File: config.mk
export PLATFORM = ihp-sg13g2
export DESIGN_NAME = spi_reg_bridge
export DESIGN_NICKNAME = d
export VERILOG_FILES = /design/src/rtl/spi_reg_pkg.sv /design/src/rtl/spi_reg_bridge_sync_edge_detect.sv /design/src/rtl/spi_reg_bridge.sv
export SDC_FILE = /design/constraint.sdc
export NUM_CORES = 1
export LEC_CHECK = 0
export ABC_AREA = 1
export BUFFER_PORTS_ARGS = -buffer_cell sg13g2_buf_2
export CAP_MARGIN = 20
export CORE_ASPECT_RATIO = 0.8
export CORE_UTILIZATION = 43
export CTS_BUF_LIST = sg13g2_buf_8
export CTS_CLUSTER_SIZE = 7
export DETAILED_ROUTE_END_ITERATION = 7
export GPL_TIMING_DRIVEN = 1
export PLACE_DENSITY_LB_ADDON = 0.1
export SLEW_MARGIN = 40
export SYNTH_ARGS = -nofsm -noshare
export SYNTH_HDL_FRONTEND = slang
export SYNTH_SLANG_ARGS = --single-unit
File: constraint.sdc
create_clock -name clk_i -period 2.8 [get_ports clk_i]
set_input_delay 0.42 -clock clk_i [delete_from_list [all_inputs] [get_ports clk_i]]
set_output_delay 0.42 -clock clk_i [all_outputs]
set_load 0.005 [all_outputs]
File: src/rtl/spi_reg_pkg.sv
// Shared constants and FSM encoding for the SPI-to-register-map bridge.
`timescale 1ns/1ps

package spi_reg_pkg;

    localparam int BYTE_BITS = 8;
    localparam int RW_BIT    = 7;
    localparam int BIT_CNT_W = $clog2(BYTE_BITS);

    // Plain sized constants keep the encoding visible to older tooling and waveforms.
    typedef logic [2:0] state_t;
    localparam state_t ST_IDLE     = 3'd0;
    localparam state_t ST_CMD      = 3'd1;
    localparam state_t ST_RD_WAIT  = 3'd2;
    localparam state_t ST_RD_SHIFT = 3'd3;
    localparam state_t ST_WR_SHIFT = 3'd4;
    localparam state_t ST_WR_PULSE = 3'd5;

    function automatic logic [BYTE_BITS-1:0] shift_in(input logic [BYTE_BITS-1:0] cur,
                                                      input logic                 bit_i);
        return {cur[BYTE_BITS-2:0], bit_i};
    endfunction

endpackage

File: src/rtl/spi_reg_bridge_sync_edge_detect.sv
// N-stage synchronizer for one asynchronous input plus registered-level edge pulses.
`timescale 1ns/1ps

module sync_edge_detect #(
    parameter int STAGES = 2
) (
    input  logic clk_i,
    input  logic rst_n,
    input  logic sig_i,
    output logic level_o,
    output logic rise_o,
    output logic fall_o
);

    logic [STAGES-1:0] sync_q, sync_d;
    logic              prev_q, prev_d;

    always_comb begin
        sync_d  = (sync_q << 1) | STAGES'(sig_i);
        prev_d  = sync_q[STAGES-1];
        level_o = sync_q[STAGES-1];
        rise_o  = sync_q[STAGES-1] & ~prev_q;
        fall_o  = ~sync_q[STAGES-1] & prev_q;
    end

    // Clearing to 0 means a chip select already low through reset never looks like
    // a fresh falling edge; a spurious rise while idle is harmless.
    always_ff @(posedge clk_i) begin
        if (!rst_n) begin
            sync_q <= '0;
            prev_q <= 1'b0;
        end else begin
            sync_q <= sync_d;
            prev_q <= prev_d;
        end
    end

endmodule

File: src/rtl/spi_reg_bridge.sv
// SPI mode-0 slave front-end that turns host frames into register-map reads and writes,
// with auto-incrementing bursts inside one chip-select frame.
`timescale 1ns/1ps

module spi_reg_bridge
    import spi_reg_pkg::*;
#(
    parameter int ADDR_WIDTH  = 7,
    parameter int DATA_WIDTH  = 8,
    parameter int SYNC_STAGES = 2,
    parameter int READ_LAT    = 3,
    parameter int WR_HOLD     = 4
) (
    input  logic                  clk_i,
    input  logic                  rst_n,
    input  logic                  spi_sclk_i,
    input  logic                  spi_cs_n_i,
    input  logic                  spi_mosi_i,
    output logic                  spi_miso_o,
    output logic [ADDR_WIDTH-1:0] addr_o,
    output logic [DATA_WIDTH-1:0] write_data_o,
    output logic                  write_en_o,
    output logic                  read_en_o,
    input  logic [DATA_WIDTH-1:0] read_data_i,
    output logic                  busy_o
);

    localparam int LAT_W  = (READ_LAT > 1) ? $clog2(READ_LAT) : 1;
    localparam int HOLD_W = (WR_HOLD > 1) ? $clog2(WR_HOLD) : 1;
    localparam logic [LAT_W-1:0]     LAT_LAST  = LAT_W'(READ_LAT - 1);
    localparam logic [HOLD_W-1:0]    HOLD_LAST = HOLD_W'(WR_HOLD - 1);
    localparam logic [BIT_CNT_W-1:0] BIT_LAST  = BIT_CNT_W'(BYTE_BITS - 1);

    logic sclk_rise, sclk_fall, cs_rise, cs_fall, mosi_lvl;
    logic sclk_lvl_unused, cs_lvl_unused, mosi_rise_unused, mosi_fall_unused;

    sync_edge_detect #(.STAGES(SYNC_STAGES)) u_sync_sclk (
        .clk_i(clk_i), .rst_n(rst_n), .sig_i(spi_sclk_i),
        .level_o(sclk_lvl_unused), .rise_o(sclk_rise), .fall_o(sclk_fall)
    );

    sync_edge_detect #(.STAGES(SYNC_STAGES)) u_sync_cs (
        .clk_i(clk_i), .rst_n(rst_n), .sig_i(spi_cs_n_i),
        .level_o(cs_lvl_unused), .rise_o(cs_rise), .fall_o(cs_fall)
    );

    sync_edge_detect #(.STAGES(SYNC_STAGES)) u_sync_mosi (
        .clk_i(clk_i), .rst_n(rst_n), .sig_i(spi_mosi_i),
        .level_o(mosi_lvl), .rise_o(mosi_rise_unused), .fall_o(mosi_fall_unused)
    );

    state_t                state_q, state_d;
    logic [BIT_CNT_W-1:0]  bit_cnt_q, bit_cnt_d;
    logic [DATA_WIDTH-1:0] rx_q, rx_d;
    logic [DATA_WIDTH-1:0] tx_q, tx_d;
    logic [ADDR_WIDTH-1:0] addr_q, addr_d;
    logic [DATA_WIDTH-1:0] wdata_q, wdata_d;
    logic                  wen_q, wen_d;
    logic                  ren_q, ren_d;
    logic                  miso_q, miso_d;
    logic [LAT_W-1:0]      lat_cnt_q, lat_cnt_d;
    logic [HOLD_W-1:0]     hold_cnt_q, hold_cnt_d;
    logic                  end_pend_q, end_pend_d;

    logic [DATA_WIDTH-1:0] rx_byte;
    logic                  last_bit;

    always_comb begin
        // NOTE: every *_d starts from its *_q so no path leaves a variable unassigned,
        // which would otherwise infer a latch.
        state_d    = state_q;
        bit_cnt_d  = bit_cnt_q;
        rx_d       = rx_q;
        tx_d       = tx_q;
        addr_d     = addr_q;
        wdata_d    = wdata_q;
        wen_d      = wen_q;
        ren_d      = ren_q;
        miso_d     = miso_q;
        lat_cnt_d  = lat_cnt_q;
        hold_cnt_d = hold_cnt_q;
        end_pend_d = end_pend_q;

        rx_byte  = shift_in(rx_q, mosi_lvl);
        last_bit = (bit_cnt_q == BIT_LAST);

        // Frame end outside a write pulse drops any partial byte immediately.
        if (cs_rise && state_q != ST_IDLE && state_q != ST_WR_PULSE) begin
            state_d = ST_IDLE;
            ren_d   = 1'b0;
            wen_d   = 1'b0;
            miso_d  = 1'b0;
        end else begin
            case (state_q)
                ST_IDLE: begin
                    miso_d = 1'b0;
                    ren_d  = 1'b0;
                    wen_d  = 1'b0;
                    if (cs_fall) begin
                        bit_cnt_d = '0;
                        rx_d      = '0;
                        state_d   = ST_CMD;
                    end
                end

                ST_CMD: begin
                    if (sclk_rise) begin
                        rx_d      = rx_byte;
                        bit_cnt_d = bit_cnt_q + BIT_CNT_W'(1);
                        if (last_bit) begin
                            addr_d = rx_byte[ADDR_WIDTH-1:0];
                            if (rx_byte[RW_BIT]) begin
                                ren_d     = 1'b1;
                                lat_cnt_d = '0;
                                state_d   = ST_RD_WAIT;
                            end else begin
                                state_d = ST_WR_SHIFT;
                            end
                        end
                    end
                end

                ST_RD_WAIT: begin
                    if (lat_cnt_q == LAT_LAST) begin
                        tx_d      = read_data_i;
                        miso_d    = read_data_i[DATA_WIDTH-1];
                        bit_cnt_d = '0;
                        state_d   = ST_RD_SHIFT;
                    end else begin
                        lat_cnt_d = lat_cnt_q + LAT_W'(1);
                    end
                end

                ST_RD_SHIFT: begin
                    // The MSB is already on miso; falls before the first rise of the
                    // byte (the tail of the previous byte) must not shift.
                    if (sclk_rise) begin
                        bit_cnt_d = bit_cnt_q + BIT_CNT_W'(1);
                        if (last_bit) begin
                            addr_d    = addr_q + ADDR_WIDTH'(1);
                            lat_cnt_d = '0;
                            state_d   = ST_RD_WAIT;
                        end
                    end else if (sclk_fall && bit_cnt_q != '0) begin
                        tx_d   = tx_q << 1;
                        miso_d = tx_q[DATA_WIDTH-2];
                    end
                end

                ST_WR_SHIFT: begin
                    if (sclk_rise) begin
                        rx_d      = rx_byte;
                        bit_cnt_d = bit_cnt_q + BIT_CNT_W'(1);
                        if (last_bit) begin
                            wdata_d    = rx_byte;
                            wen_d      = 1'b1;
                            hold_cnt_d = '0;
                            end_pend_d = 1'b0;
                            state_d    = ST_WR_PULSE;
                        end
                    end
                end

                ST_WR_PULSE: begin
                    // A frame end here is remembered so the strobe always runs full length.
                    end_pend_d = end_pend_q | cs_rise;
                    if (hold_cnt_q == HOLD_LAST) begin
                        wen_d     = 1'b0;
                        addr_d    = addr_q + ADDR_WIDTH'(1);
                        bit_cnt_d = '0;
                        state_d   = (end_pend_q || cs_rise) ? ST_IDLE : ST_WR_SHIFT;
                    end else begin
                        hold_cnt_d = hold_cnt_q + HOLD_W'(1);
                    end
                end

                default: begin
                    state_d = ST_IDLE;
                    ren_d   = 1'b0;
                    wen_d   = 1'b0;
                    miso_d  = 1'b0;
                end
            endcase
        end
    end

    // NOTE: state updates use non-blocking assignments so every flop samples
    // pre-edge values regardless of statement order.
    always_ff @(posedge clk_i) begin
        if (!rst_n) begin
            state_q    <= ST_IDLE;
            bit_cnt_q  <= '0;
            rx_q       <= '0;
            tx_q       <= '0;
            addr_q     <= '0;
            wdata_q    <= '0;
            wen_q      <= 1'b0;
            ren_q      <= 1'b0;
            miso_q     <= 1'b0;
            lat_cnt_q  <= '0;
            hold_cnt_q <= '0;
            end_pend_q <= 1'b0;
        end else begin
            state_q    <= state_d;
            bit_cnt_q  <= bit_cnt_d;
            rx_q       <= rx_d;
            tx_q       <= tx_d;
            addr_q     <= addr_d;
            wdata_q    <= wdata_d;
            wen_q      <= wen_d;
            ren_q      <= ren_d;
            miso_q     <= miso_d;
            lat_cnt_q  <= lat_cnt_d;
            hold_cnt_q <= hold_cnt_d;
            end_pend_q <= end_pend_d;
        end
    end

    assign spi_miso_o   = miso_q;
    assign addr_o       = addr_q;
    assign write_data_o = wdata_q;
    assign write_en_o   = wen_q;
    assign read_en_o    = ren_q;
    assign busy_o       = (state_q != ST_IDLE);

endmodule

* Word level (Yosys, flattened, before mapping)
Index checks and enable logic that the tools add are counted.
Cells by class: add/sub/neg operators 4, eq/ne operators 25, muxes and demuxes 54, bitwise gates (word level) 17, reductions and logical operators 31
Operators with widths (number):
- 7-bit two-way mux | 10
- 3-bit two-way mux | 15
- 2-bit != test, second input constant | 14
- 7-bit case mux with 2 select lines | 2
- 4-bit AND reduction | 6
- 7-bit case mux with 3 select lines | 1
- 3-bit case mux with 6 select lines | 1
- 2-bit two-way mux | 7
- 3-bit case mux with 4 select lines | 1
- 3-bit nonzero test | 4
- 1-bit two-way mux | 11
- 5-bit AND reduction | 2
- 3-bit == test, second input constant | 3
- 1-bit inverter | 9
- 9-bit AND reduction | 1
- 3-bit OR reduction | 3
- 8-bit AND reduction | 1
- 7-bit by 1-bit adder with 7-bit output, second input constant | 1
- 7-bit AND reduction | 1
- 3-bit by 2-bit == test with 1-bit output, second input constant | 2
- 2-bit by 1-bit bitwise OR with 2-bit output | 3
- 1-bit case mux with 3 select lines | 2
- 2-bit case mux with 3 select lines | 1
- 6-bit AND reduction | 1
- other kinds (17) | 29
Word-level totals: bits in registers 51, bits of input ports 13, logic and storage cells 148

* Depth between registers and ports, before layout
Gate-level depths: netlist of the first run.
depth after elaboration 6, mapped depth 12, gate-level depth less buffers 11

* Cells and area by module
Synthesis of the first run repeated with hierarchy kept, for this count alone.
Unflattened totals: cell total of the unflattened synthesis 367, area total of the unflattened synthesis 5265.3 µm²
By module, submodules not included:
- spi_reg_bridge | times used 1, cells each 325, area an instance 4535.9 µm²
- sync_edge_detect | times used 3, cells each 14, area an instance 243.1 µm²

* Worst setup path after synthesis of the first run
Ideal clock, no wire load.
path type reg2reg, start point register state_q[1], end point register addr_q[4], in the netlist addr_o[4], arrival 1.003 ns, slack 1.678 ns, stages on the path, launching flop included 12, clock period less this slack 1.122 ns, path through dfrbpq_1 -> buf_16 -> inv_8 -> nand2_2 -> nor2_2 -> nor2_2 -> nand2_2 -> nand2_2 -> nor2_2 -> buf_8 -> nand3_1 -> nor2b_1
On the way: word-level cells in the longest chain between the ends 5, elaborated cells between the ends (all ways) 16, those cells by class 9 x eq/ne; 1 x mux; 1 x bitwise; 5 x reduce/logical
RTL lines:
- start, declared | line spi_reg_bridge.sv:52 | state_t state_q, state_d;
- start signal, assigned | line spi_reg_bridge.sv:204 | state_q <= state_d;
- parallel branches: the longest is 5 deep, another holds 7-bit AND reduction
- end signal, assigned | line spi_reg_bridge.sv:208 | addr_q <= addr_d;
- end, declared | line spi_reg_bridge.sv:56 | logic [ADDR_WIDTH-1:0] addr_q, addr_d;
Parallel ways; which one is timed is not known. A chain may end at the register's enable or synchronous reset.

* Worst setup path after layout of the first run
start point register state_q[1], end point register addr_q[0], in the netlist addr_o[0]
Same word-level chain as after synthesis.

==> run summary, run 1 <==
worst skew pair latency: 180 ps
P per Cell Area: 410 nW/um^2
CP peak stage delay: 190 ps
Buf/Inv on CP: 4
nets: 470
Iter 0 DRT Violations: 165
placed insts: 446
total gr overflow: 0
total track usage: 6.09%
R2R depth: 12
Fmax: 653 MHz
routed via count: 2372
r2r setup slk: 1270 ps
Worst R2R End: addr_o[0]
# DRC: 0
hold buffer count at CTS: 0
Max Slew Vio Count: 0
global-route wire length before repair: 14400 microns
Root Driver: buf_8
crit end category: flip-flop
Avg WL per Cell: 19.0 microns
Worst EP required: 2860 ps
fraction of layout cells with a size suffix above 1: 13.0%
Clock Skews: 5.03 ps
delay-heaviest family, CP: simple AND/OR/NAND/NOR gates
Synth Cell Area: 5050 sq um
Worst Path Arrival: 1590 ps
Ports: 32
worst-path cell chain: buf_1 -> inv_8 -> nand2_2 -> nor2_2 -> nor2_2 -> nand2_2 -> nand2_2 -> nor2_2 -> buf_1 -> inv_1 -> nor3_1 -> nor2_1
postcts setup bufs: 0
register bit total from synthesis: 51
Layout Cells excl Fill: 460
TAP cells: 0
Lkg Pwr: 0.357 uW
CTS tree: built
die area: 20600 sq um
reg2reg start: state_q[1]
Die H: 132 microns
YS warnings: 1
CP Max Fanout: 8
Metal4 usage: 0%
post-synthesis sequential area ratio: 49.5%
busiest grt layer: Metal2
Clock Sinks: 51
worst vdd ir: 8.48 mV
die width: 156 microns
hpwl dp: 6960 microns
Metal2 GRT Util: 13.5%
max cap viols: 0
hold path depth: 2
Fin. Hold Viols: 0
CTS buffer count: 9
Reg area: 2500 sq um
sum of negative setup slack: 0 ps
GP Congestion: 0.473
setup slack after layout: 1270 ps
core box area: 11400 sq um
initial core utilization: 44.4%
crit path kind: flip-flop to flip-flop
Synth cell types: 26
max-fanout violation count: 0
clk buf depth: 2
vias per cell: 5.16
nature of the critical path startpoint: flip-flop
IO Port Bufs: 31
final critical-path required period: 1530 ps
Final Routed Wirelength: 8730 microns
clock-pin slew on the worst setup and hold paths: 30 ps
Hold Path End: u_sync_cs.sync_q[1]
H-tree Lvls: 3
min-delay worst type: flip-flop to flip-flop
RSZ-0062 raised after global routing: false
Hold Crit Start: u_sync_cs.sync_q[0]
largest net degree at the start of global routing: 9
final core occ: 51.8%
Pre-antenna DRT Iters: 4
Metal3 Use GR: 11.0%
initial antenna violation count: 0
final setup violation count: 0
antenna diode count: 0
Max-slew headroom: 87.0%
Synth Instances: 359
status: finished, final reports clean
Synth-to-Final Area Change: 16.8%
Worst Tran Pin Value: 327 ps
Slowest-stage cell, CP: buf_1
Fill cells: 703
pre-CTS WS: 1300 ps
number of routed nets with antenna violations: 0
row count: 25
area of the multi-input gates: 2120 sq um
vias in the first global route: 2518
post-cts sizing count: 0
ratio of final minimum period to clock period: 54.7%
synthesized area per cell: 14.1 sq um
[stage by stage]
stage	instance area (sq um)	total power (uW)	hold slack, ps
CTS	5900	2430	259
global placement	5660	1990	244
global route	5900	2580	272
detailed placement	5660	2000	250
floorplan	5410	1830	241
finish	5900	2420	257
[cell families (layout without fill, tap and decap cells)]
logic type,after synthesis,count (layout),share of synthesized area [%]
AO/OA/AOI/OAI,65,65,11.7
AND/OR/NAND/NOR,182,182,29.7
buffers and inverters,58,109,8.44
other,1,51,0.144
flip-flops,51,51,49.5
XOR/XNOR,2,2,0.575
[layout make-up]
| class | instances | area share, % |
|---|---|---|
| Timing Repair Buffer | 46 | 6.61 |
| Clock buffer | 9 | 3.60 |
| Multi-Input combinational cell | 249 | 35.9 |
| Inverter | 49 | 4.83 |
| Sequential cell | 51 | 42.3 |
| Tie cell | 51 | 6.27 |
| Clock inverter | 5 | 0.461 |
[state kept, by name, indices dropped and copies added (netlist names), 2 cells and up]
register            flops
addr_o                  7
u_sync_cs.sync_q        2
tx_q                    7
u_sync_sclk.sync_q      2
bit_cnt_q               3
write_data_o            8
rx_q                    7
u_sync_mosi.sync_q      2
lat_cnt_q               2
state_q                 3
hold_cnt_q              2
[tightest hold or removal path, cell delays in order (launching register included)]
cell and delay (ps):
dfrbpq_1 170, nand2_1 30, inv_1 20
[layer usage]
layer / part of all wire, % / vias up / routed length [microns]
Metal1: - / 1335 / -
Metal2: 50 / 1021 / 4350
Metal5: 0 / - / 0
Metal3: 49 / 16 / 4300
Metal4: 0.99 / 0 / 86
[cell usage after synthesis]
library cell,count,area [sq um]
nor2_1,42,305
inv_2,3,21.8
nand2_2,9,98.0
a22oi_1,1,10.8
nand2_1,65,472
tiehi,1,7.26
xnor2_1,1,14.5
nand3b_1,1,12.7
a21oi_1,44,399
nor2b_1,14,127
dfrbpq_1,51,2500
inv_1,45,245
nand3_1,19,172
o21ai_1,20,181
nor2_2,6,65.3
buf_16,1,45.4
buf_1,4,29.0
nand4_1,2,21.8
inv_8,1,18.1
nand2b_1,4,36.3
xor2_1,1,14.5
buf_8,1,23.6
buf_4,3,43.5
and3_1,1,12.7
nor3_1,18,163
nor2b_2,1,12.7
[worst max path at each step]
| stage | from | endpoint | slack (ps) | cells after the start |
|---|---|---|---|---|
| final | state_q[1] | addr_o[0] | 1270 | 12 |
| after global routing | state_q[1] | addr_o[0] | 1140 | 12 |
| after CTS | state_q[1] | addr_o[5] | 1290 | 12 |
| after detailed placement | state_q[1] | addr_o[0] | 1300 | 12 |
| after global placement | state_q[1] | addr_o[5] | 1360 | 12 |
| after floorplan | state_q[1] | addr_o[4] | 1680 | 11 |
[layout by cell type, fill, tap and decap left out, types with 2 or more instances in the layout]
master    Yosys  final
nand2_1      65     65
dfrbpq_1     51     51
tiehi         1     51
inv_1        45     50
a21oi_1      44     44
nor2_1       42     42
buf_2         0     31
o21ai_1      20     20
nand3_1      19     19
nor3_1       18     18
buf_1         4     15
nor2b_1      14     14
nand2_2       9      9
buf_8         1      9
nor2_2        6      6
nand2b_1      4      4
inv_2         3      3
nand4_1       2      2
[report_power, final]
part           switching [uW]  internal (uW)
clock network             185            242
registers                77.1           1190
logic                     451            273
Note: power is estimated with default switching activity, not from simulation.
==> run 2: changes to the inputs <==
==> constraint.sdc (replaced) <==
create_clock -name clk_i -period 1.4 [get_ports clk_i]
set_input_delay 0.21 -clock clk_i [delete_from_list [all_inputs] [get_ports clk_i]]
set_output_delay 0.21 -clock clk_i [all_outputs]
set_load 0.005 [all_outputs]
==> run 2 against run 1 <==
  * Global-route usage is 0.063 points lower
  * Setup slack worse by 1100 ps
  * First-iteration DRC count is 24% lower
  * Clock power is 100% higher
  * Cell count is 2.2% higher
==> run summary, run 2 (synthesis results as in run 1) <==
nets: 480
nature of the critical path startpoint: flip-flop
fraction of layout cells with a size suffix above 1: 13.8%
CTS tree: built
core box area: 11400 sq um
Worst Path Arrival: 1280 ps
global-route wire length before repair: 14500 microns
Fin. Hold Viols: 0
Ports: 32
antenna diode count: 0
commonest non-fill, non-tap cells in the layout: nand2_1, tiehi, inv_1, dfrbpq_1, a21oi_1
Clock Skews: 2.98 ps
sum of negative setup slack: 0 ps
Lkg Pwr: 0.355 uW
vias in the first global route: 2500
Iter 0 DRT Violations: 126
Die H: 132 microns
CP Max Fanout: 5
Metal2 WL: 4340 microns
clk buf depth: 2
final critical-path required period: 1240 ps
Metal3 wire length: 4180 microns
Max Slew Vio Count: 0
IO Port Bufs: 31
Worst EP required: 1450 ps
Fmax: 807 MHz
vias per cell: 5.15
P per Cell Area: 815 nW/um^2
status: finished, final reports clean
Synth-to-Final Area Change: 18.5%
CTS buffer count: 9
largest net degree at the start of global routing: 9
TAP cells: 0
H-tree Lvls: 3
die width: 156 microns
Root Driver: buf_8
min-delay worst type: primary input to flip-flop
initial antenna violation count: 0
row count: 25
most common cell after layout, fill and taps aside: nand2_1
Pre-antenna DRT Iters: 4
max reg flops: 8
die area: 20600 sq um
max cap viols: 0
Avg WL per Cell: 18.4 microns
Fill cells: 694
total gr overflow: 0
worst vdd ir: 12.5 mV
clock-pin slew on the worst setup and hold paths: 30 ps
ratio of final minimum period to clock period: 88.5%
Worst Tran Pin Value: 316 ps
Clock Sinks: 51
final hold slack: 178 ps
Final Routed Wirelength: 8630 microns
crit path kind: flip-flop to flip-flop
RSZ-0062 raised after global routing: false
routed via count: 2419
total track usage: 6.02%
crit end category: flip-flop
hpwl dp: 6840 microns
number of routed nets with antenna violations: 0
hold buffer count at CTS: 0
DR WL Metal4: 110 microns
Max-slew headroom: 87.4%
initial core utilization: 44.4%
max-fanout violation count: 0
final setup violation count: 0
worst skew pair latency: 180 ps
# DRC: 0
GP Congestion: 0.464
run 2: cell count changes in the layout (fill, tap and decap cells not counted), sizes merged:
cell  change
buf      +10
run 2: metrics by stage:
step                total power (uW)  area [sq um]  std cells  util, %  worst slack, ps
finish                          4880          5990        470     52.6              162
detailed placement              4000          5700        450     50.0             67.0
global route                    5220          5990        470     52.6             3.48
floorplan                       3660          5410        409        -              278
CTS                             4880          5930        464     52.1             58.6
global placement                3980          5700        450     50.0              119
run 2: timing repair:
| action | 4_1_cts | 5_1_grt |
|---|---|---|
| setup buffers | 0 | 6 |
| gates resized for setup | 0 | 3 |
| setup endpoints to repair | 0 | 14 |
run 2: path summary, 6_finish.rpt:
path | startpoint | endpoint | slack (ps) | cells after the start
max | state_q[0] | state_q[0] | 160 | 8
min | spi_mosi_i | u_sync_mosi.sync_q[0] | 180 | 3
max reg2reg | state_q[0] | state_q[0] | 160 | 8
min reg2reg | u_sync_sclk.sync_q[0] | u_sync_sclk.sync_q[1] | 250 | 2
run 2: per-layer routing:
layer,up-vias,part of all wire (%),GRT usage (%)
Metal4,0,1.3,0
Metal2,1040,50,13.7
Metal3,23,48,10.6
Metal1,1356,-,-
Metal5,-,0,0
run 2: critical path, stage by stage (launching register included):
cell,delay (ps)
dfrbpq_1,230
inv_2,100
nand3_1,200
nor2_1,190
nor2_2,90
nand3_1,90
buf_1,80
a21oi_1,40
nor3_1,80
run 2: where the power goes:
group	switching, uW	internal [uW]	total, uW
Combinational	883	577	1460
Sequential	172	2390	2560
Clock	375	484	859
Total	1430	3450	4880
run 2: cell type report:
cell class	count	area [sq um]	area share (%)
tie	51	370	6.18
clock buffer	9	212	3.55
multi-input combinational	249	2130	35.5
timing repair buffer	56	466	7.79
clock inverter	5	27.2	0.455
sequential	51	2500	41.8
inverter	49	285	4.76
